<file path="config.mk">
export PLATFORM = asap7
export DESIGN_NAME = ram_seq_ctrl
export DESIGN_NICKNAME = d
export VERILOG_FILES = /design/src/rtl/ram_seq_pkg.sv /design/src/rtl/ram_seq_rdpipe.sv /design/src/rtl/ram_seq_ctrl.sv
export SDC_FILE = /design/constraint.sdc
export NUM_CORES = 1
export LEC_CHECK = 0
export BUFFER_PORTS_ARGS = -buffer_cell BUFx2_ASAP7_75t_R
export CAP_MARGIN = 20
export CORE_ASPECT_RATIO = 1.1
export CORE_MARGIN = 1
export CORE_UTILIZATION = 26
export CORNER = WC
export CTS_BUF_LIST = BUFx8_ASAP7_75t_R
export CTS_CLUSTER_SIZE = 20
export DETAILED_ROUTE_END_ITERATION = 6
export PLACE_DENSITY = 0.43
export SYNTH_ARGS = -nofsm -noshare
export SYNTH_HDL_FRONTEND = slang
export SYNTH_SLANG_ARGS = --single-unit
export TNS_END_PERCENT = 30
</file>
<file path="constraint.sdc">
# times in ps, capacitances in fF
create_clock -name clk -period 400 [get_ports clk]
set_input_delay 80 -clock clk [delete_from_list [all_inputs] [get_ports clk]]
set_output_delay 80 -clock clk [all_outputs]
set_load 5 [all_outputs]
</file>
<file path="src/rtl/ram_seq_pkg.sv">
// ram_seq_pkg: shared definitions for the RAM command sequencer.
//   - default address/data widths of the 64x8 single-port RAM
//   - sequencer FSM state encoding
//   - command opcode encoding for cmd_write
package ram_seq_pkg;

  localparam int ADDR_W_DEF = 6;
  localparam int DATA_W_DEF = 8;

  localparam logic OP_READ  = 1'b0;
  localparam logic OP_WRITE = 1'b1;

  typedef enum logic [1:0] {
    IDLE  = 2'd0,
    WRITE = 2'd1,
    READ  = 2'd2,
    DRAIN = 2'd3
  } state_e;

endpackage

</file>
<file path="src/rtl/ram_seq_rdpipe.sv">
// ram_seq_rdpipe: tracks reads issued to the RAM and registers the returned
// bytes so the consumer never sees the RAM's one-cycle read latency.
//
// Ports:
//   clk_i, rst_i      clock, asynchronous active-high reset
//   iss_vld_i         a read access is on the RAM pins this cycle
//   iss_addr_i        address of that access
//   ram_out_i         RAM data out (valid the cycle after the access)
//   csum_clr_i        a read command is being accepted on this edge
//   rd_valid_o        one-cycle strobe per returned byte
//   rd_data_o         returned byte
//   rd_addr_o         address the byte came from
//   checksum_o        XOR of all bytes of the current/last read command
//
// Build option: RAM_SEQ_CHECKSUM_EN enables the checksum register; without it
// checksum_o is constant zero.
module ram_seq_rdpipe #(
  parameter int ADDR_W = 6,
  parameter int DATA_W = 8
) (
  input  logic              clk_i,
  input  logic              rst_i,
  input  logic              iss_vld_i,
  input  logic [ADDR_W-1:0] iss_addr_i,
  input  logic [DATA_W-1:0] ram_out_i,
  input  logic              csum_clr_i,
  output logic              rd_valid_o,
  output logic [DATA_W-1:0] rd_data_o,
  output logic [ADDR_W-1:0] rd_addr_o,
  output logic [DATA_W-1:0] checksum_o
);

  logic              vld_p0_q;
  logic [ADDR_W-1:0] addr_p0_q;
  logic              vld_p1_q;
  logic [DATA_W-1:0] data_p1_q;
  logic [ADDR_W-1:0] addr_p1_q;

  always_ff @(posedge clk_i or posedge rst_i) begin
    if (rst_i) begin
      vld_p0_q  <= 1'b0;
      addr_p0_q <= '0;
      vld_p1_q  <= 1'b0;
      data_p1_q <= '0;
      addr_p1_q <= '0;
    end else begin
      // stage p0: RAM is capturing the access; ram_out valid next cycle
      vld_p0_q  <= iss_vld_i;
      addr_p0_q <= iss_addr_i;
      // stage p1: register the returned byte alongside its address
      vld_p1_q  <= vld_p0_q;
      if (vld_p0_q) begin
        data_p1_q <= ram_out_i;
        addr_p1_q <= addr_p0_q;
      end
    end
  end

  assign rd_valid_o = vld_p1_q;
  assign rd_data_o  = data_p1_q;
  assign rd_addr_o  = addr_p1_q;

`ifdef RAM_SEQ_CHECKSUM_EN
  logic [DATA_W-1:0] csum_q;

  // Accumulate at the same edge that loads rd_data, so the final value is
  // visible together with the last strobe. Accepts only happen in IDLE, when
  // no byte of a new command can be in flight, so clear never loses a byte.
  always_ff @(posedge clk_i or posedge rst_i) begin
    if (rst_i) begin
      csum_q <= '0;
    end else if (csum_clr_i) begin
      csum_q <= '0;
    end else if (vld_p0_q) begin
      csum_q <= csum_q ^ ram_out_i;
    end
  end

  assign checksum_o = csum_q;
`else
  logic unused_csum_clr;
  assign unused_csum_clr = csum_clr_i;
  assign checksum_o      = '0;
`endif

endmodule

</file>
<file path="src/rtl/ram_seq_ctrl.sv">
// ram_seq_ctrl: command sequencer in front of a single-port RAM. Accepts one
// fill-write or burst-read command per handshake and issues one registered RAM
// access per clock; read bytes come back on a registered strobe.
//
// Ports:
//   clk, rst                      clock, asynchronous active-high reset
//   cmd_valid / cmd_ready         command handshake (ready only in IDLE)
//   cmd_write, cmd_incr           opcode; incrementing write data
//   cmd_addr, cmd_len, cmd_data   start address, byte count - 1, first byte
//   ram_in, ram_addr, ram_cs, ram_we   registered RAM pin drivers
//   ram_out                       RAM read data (one cycle after access)
//   rd_valid, rd_data, rd_addr    returned read byte
//   busy                          ~cmd_ready
//   checksum                      XOR of read bytes (RAM_SEQ_CHECKSUM_EN)
//
// Build option: RAM_SEQ_CHECKSUM_EN (see ram_seq_rdpipe).
module ram_seq_ctrl
  import ram_seq_pkg::*;
#(
  parameter int ADDR_W = ADDR_W_DEF,
  parameter int DATA_W = DATA_W_DEF
) (
  input  logic              clk,
  input  logic              rst,
  input  logic              cmd_valid,
  output logic              cmd_ready,
  input  logic              cmd_write,
  input  logic              cmd_incr,
  input  logic [ADDR_W-1:0] cmd_addr,
  input  logic [ADDR_W-1:0] cmd_len,
  input  logic [DATA_W-1:0] cmd_data,
  output logic [DATA_W-1:0] ram_in,
  output logic [ADDR_W-1:0] ram_addr,
  output logic              ram_cs,
  output logic              ram_we,
  input  logic [DATA_W-1:0] ram_out,
  output logic              rd_valid,
  output logic [DATA_W-1:0] rd_data,
  output logic [ADDR_W-1:0] rd_addr,
  output logic              busy,
  output logic [DATA_W-1:0] checksum
);

  state_e            state_q, state_d;
  logic              ram_cs_q, ram_cs_d;
  logic              ram_we_q, ram_we_d;
  logic [DATA_W-1:0] ram_in_q, ram_in_d;
  logic [ADDR_W-1:0] ram_addr_q, ram_addr_d;
  // next access address/data and accesses remaining after the current one
  logic [ADDR_W-1:0] addr_q, addr_d;
  logic [ADDR_W-1:0] cnt_q, cnt_d;
  logic [DATA_W-1:0] data_q, data_d;
  logic              incr_q, incr_d;
  logic              accept;
  logic              rd_accept;
  logic              rd_issue;

  assign accept    = (state_q == IDLE) && cmd_valid;
  assign rd_accept = accept && (cmd_write == OP_READ);
  assign rd_issue  = ram_cs_q && !ram_we_q;

  always_comb begin
    state_d    = state_q;
    ram_cs_d   = 1'b0;
    ram_we_d   = 1'b0;
    ram_in_d   = ram_in_q;
    ram_addr_d = ram_addr_q;
    addr_d     = addr_q;
    cnt_d      = cnt_q;
    data_d     = data_q;
    incr_d     = incr_q;
    case (state_q)
      IDLE: begin
        if (cmd_valid) begin
          // The first access is loaded straight into the pin registers so
          // it appears in the cycle after the accept edge.
          ram_cs_d   = 1'b1;
          ram_we_d   = (cmd_write == OP_WRITE);
          ram_addr_d = cmd_addr;
          if (cmd_write == OP_WRITE) ram_in_d = cmd_data;
          addr_d     = cmd_addr + ADDR_W'(1);
          cnt_d      = cmd_len;
          incr_d     = cmd_incr;
          data_d     = cmd_data + DATA_W'(cmd_incr);
          state_d    = (cmd_write == OP_WRITE) ? WRITE : READ;
        end
      end
      WRITE, READ: begin
        if (cnt_q == '0) begin
          // the access on the pins now is the last one
          state_d = (state_q == WRITE) ? IDLE : DRAIN;
        end else begin
          ram_cs_d   = 1'b1;
          ram_we_d   = (state_q == WRITE);
          ram_addr_d = addr_q;
          if (state_q == WRITE) ram_in_d = data_q;
          addr_d     = addr_q + ADDR_W'(1);
          data_d     = data_q + DATA_W'(incr_q);
          cnt_d      = cnt_q - ADDR_W'(1);
        end
      end
      DRAIN: begin
        // No read is on the pins, so the only byte left sits in the first
        // pipe stage and reaches rd_valid on this edge together with IDLE.
        if (!rd_issue) state_d = IDLE;
      end
      default: state_d = IDLE;
    endcase
  end

  always_ff @(posedge clk or posedge rst) begin
    if (rst) begin
      state_q    <= IDLE;
      ram_cs_q   <= 1'b0;
      ram_we_q   <= 1'b0;
      ram_in_q   <= '0;
      ram_addr_q <= '0;
    end else begin
      state_q    <= state_d;
      ram_cs_q   <= ram_cs_d;
      ram_we_q   <= ram_we_d;
      ram_in_q   <= ram_in_d;
      ram_addr_q <= ram_addr_d;
    end
  end

  // Counters are always loaded on accept before use, so they carry no reset.
  always_ff @(posedge clk) begin
    addr_q <= addr_d;
    cnt_q  <= cnt_d;
    data_q <= data_d;
    incr_q <= incr_d;
  end

  ram_seq_rdpipe #(
    .ADDR_W (ADDR_W),
    .DATA_W (DATA_W)
  ) u_rdpipe (
    .clk_i      (clk),
    .rst_i      (rst),
    .iss_vld_i  (rd_issue),
    .iss_addr_i (ram_addr_q),
    .ram_out_i  (ram_out),
    .csum_clr_i (rd_accept),
    .rd_valid_o (rd_valid),
    .rd_data_o  (rd_data),
    .rd_addr_o  (rd_addr),
    .checksum_o (checksum)
  );

  assign ram_cs    = ram_cs_q;
  assign ram_we    = ram_we_q;
  assign ram_in    = ram_in_q;
  assign ram_addr  = ram_addr_q;
  assign cmd_ready = (state_q == IDLE);
  assign busy      = (state_q != IDLE);

endmodule

</file>
After elaboration in Yosys (flattened, before gate mapping). Cells that the tools add are included.

Register bits after elaboration: 61. Latch bits: 0. RAM bits: 0. ROM bits: 0. Bits of input ports: 33. Output and inout bits: 41. Word-level logic and storage cells: 68. Memories kept: 0.

Add/subtract/negate cells: 5. $mul: 0. Divide/modulo/power cells: 0. Magnitude comparators: 0. Equal/unequal tests: 9. Shift operators: 0. Mux-type cells: 29. Bitwise gates (word level): 0. Reductions and logical operators: 11.

Operators with widths (number): $mux W8 (6); $mux W6 (6); $pmux W6 S2 (3); $pmux W8 S2 (2); $add A8 B1 Y8 (2); $add A6 B1 Y6 const B (2); $mux W2 (5); $ne A2 B2 Y1 const B (5); $logic_not A6 Y1 (1); $pmux W2 S3 (1); $reduce_and A3 Y1 (2); $sub A6 B1 Y6 const B (1); $reduce_and A5 Y1 (1); $eq A2 B2 Y1 const B (2); $mux W1 (4); $pmux W1 S2 (2); $reduce_bool A2 Y1 (2); $eq A2 B1 Y1 const B (1); $logic_not A2 Y1 (1); $ne A2 B1 Y1 const B (1); $reduce_and A2 Y1 (1); $reduce_or A2 Y1 (1); $logic_and A1 B1 Y1 (1); $logic_not A1 Y1 (1).

Logic depth before layout (Yosys ltp).
Depth after elaboration: 4. Gate-level depth with buffers: 8. Mapped depth without buffers: 6.

Cells and area by module. A second synthesis with hierarchy kept.

Cell total of the unflattened synthesis: 344. Area, all modules: 48.143 µm².

Modules (own cells, without submodules): ram_seq_ctrl (instances 1, cells an instance 265, area an instance 35.167 µm², seq. area each 12.947 µm²); ram_seq_rdpipe (instances 1, cells an instance 79, area an instance 12.976 µm², seq. area each 8.340 µm²).

Least setup slack after synthesis. Ideal clock, no wire load.

Path type: flip-flop to flip-flop. From: register cnt_q[1]. To: register ram_in_q[1], in the netlist ram_in[1]. Setup time: 40.1 ps. Arrival time: 407.1 ps. Required time: 359.9 ps. Path slack: -47.3 ps. Stages on the path, launching flop included: 8. Path buffers: 1. Period minus slack after synthesis: 447.3 ps. Cells stage by stage: DFFHQNx1 NAND2x2 OR4x1 BUFx6f AOI22x1 INVx5 OA211x2 AOI21x1.

Longest elaborated chain between the ends: 3.

Ends and longest elaborated chain: start: declaration (RTL line ram_seq_ctrl.sv:51) `logic [ADDR_W-1:0] cnt_q, cnt_d;`; start signal: assignment (RTL line ram_seq_ctrl.sv:130) `cnt_q <= cnt_d;`; $logic_not A6 Y1 (RTL line ram_seq_ctrl.sv:89) `if (cnt_q == '0) begin`; $ne A2 B2 Y1 (no source line); $reduce_and A5 Y1 (no source line); end signal: assignment (RTL line ram_seq_ctrl.sv:122) `ram_in_q <= ram_in_d;`; end: declaration (RTL line ram_seq_ctrl.sv:47) `logic [DATA_W-1:0] ram_in_q, ram_in_d;`.

No other way between the ends. A chain may end at the register's enable or synchronous reset.

Final worst setup path.
From: register cnt_q[0]. To: register ram_in_q[1], in the netlist ram_in[1].

Same word-level chain as after synthesis.

==> key figures <==
Run status
  – Outcome: finished, final reports clean

Clocking
  – CTS H-Tree Depth: 3
  – Hold Buf Count CTS: 0
  – CTS tree: built
  – CTS Sinks: 61
  – Root Driver: BUFx8
  – CTS Buffer Depth: 2
  – Worst-skew pair later-pin latency: roughly 76 ps
  – Clock-pin slew on the worst setup and hold paths: between 20 and 25 ps
  – Total CTS buffers: 9

Timing
  – Final setup vio count: 0
  – PnR worst setup slack: approximately 2.3 ps
  – Min Clock Period, post-route: 397.7 ps
  – Clk_skew: 4.503 ps
  – Unrepaired setup endpoints after global routing: yes
  – Max-slew violation count: 0
  – Worst-margin pin slew: roughly 120 ps
  – Slew headroom: 62.16%
  – Final hold vios: 0
  – Crit share post-route: about 99%
  – F_max: roughly 2500 MHz

Floorplanning
  – Die area: roughly 240 um^2
  – Site row count: 52
  – Chip height: about 16 um
  – DIE WIDTH: about 15 um
  – Initial core utilization: a little over a quarter
  – # IOs: 74
  – Core Box Area: around 180 um^2

Logic synthesis
  – Post-Syn Instances: 344
  – Mapped Area: around 47 um^2
  – Avg Inst Size Synth: between 0.1 and 0.15 um^2
  – Synth Flop Type: DFFASRHQNx1
  – Register area share after synthesis: 44.98%
  – Post-synth cell types: 35
  – Number of synthesized register bits: just over 60
  – Post-synth ARST share: between 60 and 70%
  – Ys Warns: 1

Setup path
  – Largest delay contributor family on the critical path: compound AO/OA/AOI/OAI gates
  – Critical path depth: 7
  – Crit-path max FO: 9
  – Worst R2R Path Depth: 7
  – Critical path required time: about 440 ps
  – Buf/Inv on CP: 2
  – Critical Path AT: about 440 ps
  – Reg-to-Reg Start: cnt_q[0]$_DFFE_PP_
  – CP peak stage delay: between 90 and 100 ps
  – Critical Path Source: cnt_q[0]$_DFFE_PP_
  – CP endpoint kind: register
  – Crit Path Category: register to register
  – Slowest CP cell: DFFHQNx1
  – CP Cell Sequence: NAND2x2 > OR4x1 > BUFx6f > AOI22x1 > INVx5 > OA211x2 > AOI21x1
  – Startpoint Class: register

Layout
  – Final non-filler cell total: 589
  – Fill count: 913
  – Fraction of layout cells with a size suffix above 1: between 40% and 50%
  – Area of the multi-input gates: between 20 and 25 um^2
  – FF+latch area: between 20 and 25 um^2
  – Area grow syn2layout: 28.83%
  – Diode count: 0
  – Nets: 513

Pwr
  – PwrDens: 17030 nW/um^2
  – Peak supply drop: a little under 3 mV
  – Leak: between 600 and 700 nW

Run
  – Max-capacitance violation count: 0

Global routing
  – Largest net degree at the start of global routing: 29
  – First-pass GRT wire length: ~1600 um
  – Vias in the first global route: roughly 3200
  – GRT Util Overall: 5.131%
  – Gr ovfl total: 0

Place
  – Cells after DPL: ~570
  – RD Place Congestion: 0.5377
  – DP Wirelength: 749.2 um
  – Pre-CTS worst setup slack: -11.77 ps
  – PortBufs: 65

Routing
  – M3 routed WL: 425 um
  – Routed wire per std cell: ~1.6 um
  – Routed Antenna Nets: 0
  – Total number of vias: 3429
  – Initial DRC count: 48
  – 1st-pass router iterations: 3
  – DRT M2 WL: ~440 um
  – Vias per cell: slightly below 6
  – Routed length on M4: 59 um
  – DRC Markers: 0
  – Final wirelength: roughly 970 um

Worst hold path
  – Hold crit path type: input pin to async pin
[where the power goes]
part | switching, mW | total (mW) | internal, mW | leakage, nW
clock | 0.0607 | 0.127 | 0.0666 | 39.6
combinational | 0.318 | 0.598 | 0.280 | 393
sequential | 0.0425 | 0.313 | 0.270 | 167
[layout by cell type (no fill, tap or decap), types with 5 or more instances in the layout]
master | netlist | layout
AND2x2 | 16 | 15
AND3x1 | 8 | 8
AO21x1 | 21 | 21
AOI21x1 | 18 | 18
AOI22x1 | 9 | 9
BUFx2 | 25 | 90
BUFx3 | 0 | 8
BUFx6f | 1 | 7
BUFx8 | 0 | 9
DFFASRHQNx1 | 40 | 40
DFFHQNx1 | 21 | 21
INVx1 | 49 | 46
NAND2x1 | 27 | 27
OA211x2 | 13 | 13
OA21x2 | 27 | 27
OAI21x1 | 9 | 9
OR3x1 | 13 | 13
OR4x1 | 5 | 5
TIEHIx1 | 1 | 40
TIELOx1 | 1 | 8
XOR2x2 | 8 | 8
[path summary, 6_finish.rpt]
kind                                                     end  slack (ps)
max                                    ram_in[1]$_DFFE_PP0P_           2
min                                    ram_in[4]$_DFFE_PP0P_          32
max reg2reg                            ram_in[1]$_DFFE_PP0P_           2
min reg2reg                  u_rdpipe.addr_p0_q[2]$_DFF_PP0_          74
max in group asynchronous    u_rdpipe.addr_p0_q[2]$_DFF_PP0_         263
min in group clk           u_rdpipe.rd_data_o[2]$_DFFE_PP0P_          35
[timing repair]
item	CTS	global route
setup buffers	3	1
pin swaps	3	0
endpoints found under the setup margin	15	11
resized for setup	8	3
[final cells by class]
| type | count | area share [%] |
|---|---|---|
| Timing Repair Buffer | 105 | 13.58 |
| Multi-Input combinational cell | 204 | 35.60 |
| Inverter | 51 | 3.898 |
| Clock inverter | 7 | 1.004 |
| Clock buffer | 9 | 2.582 |
| Sequential cell | 61 | 34.91 |
| Tap cell | 104 | 4.974 |
| Tie cell | 48 | 3.443 |
[layer usage]
metal  share of wire [%]  global-route usage [%]  vias up
M5                   4.3                   2.330        0
M1                     -                       -     1370
M4                   6.1                   1.768       41
M3                    44                   8.910      146
M7                     0                       0        -
M6                     0                       0        0
M2                    46                   12.35     1872
[sequential cells by signal, indices dropped and copies added (netlist names), 2 cells and up]
name                flops
state_q                 2
ram_in                  8
u_rdpipe.rd_data_o      8
ram_addr                6
u_rdpipe.addr_p0_q      6
cnt_q                   6
addr_q                  6
u_rdpipe.rd_addr_o      6
data_q                  8
[through the flow]
step                      util, %  hold WS (ps)  power [mW]  TNS (ps)  instance area [um^2]
after global routing        33.93         30.58       1.086    -85.97                 60.97
after CTS                   33.83         31.43       1.045    -4.039                 60.78
final                       33.93         32.16       1.038         0                 60.97
after global placement      32.38         77.21      0.9060    -14.05                 58.17
after floorplan                 -         77.27      0.7840    -638.0                 49.34
after detailed placement    32.38         76.86      0.9078    -43.09                 58.17
[cell usage after synthesis (all sizes together), types with 4 or more instances]
master | count | area (um^2)
INV | 51 | 2.333
OA21 | 27 | 2.756
NOR2 | 4 | 0.3499
OA211 | 13 | 1.516
BUF | 26 | 1.968
OR2 | 4 | 0.3499
DFFHQN | 21 | 6.124
OR4 | 5 | 0.5103
DFFASRHQN | 40 | 15.16
AND2 | 16 | 1.400
AOI21 | 18 | 2.100
AOI22 | 9 | 1.312
AND4 | 5 | 0.5249
AO21 | 22 | 1.939
AND3 | 8 | 0.6998
XOR2 | 8 | 1.283
NAND2 | 28 | 2.508
OAI21 | 9 | 1.050
OR3 | 13 | 1.137
[kinds of logic after synthesis]
family / count (synthesis) / share of synthesized area [%]
compound gates: 108 / 25.63
simple gates: 85 / 16.39
buf+inv: 77 / 9.088
flops: 61 / 44.98
xor+xnor: 11 / 3.728
other cells: 2 / 0.1848
No activity file was read; power rests on OpenSTA's default activity.
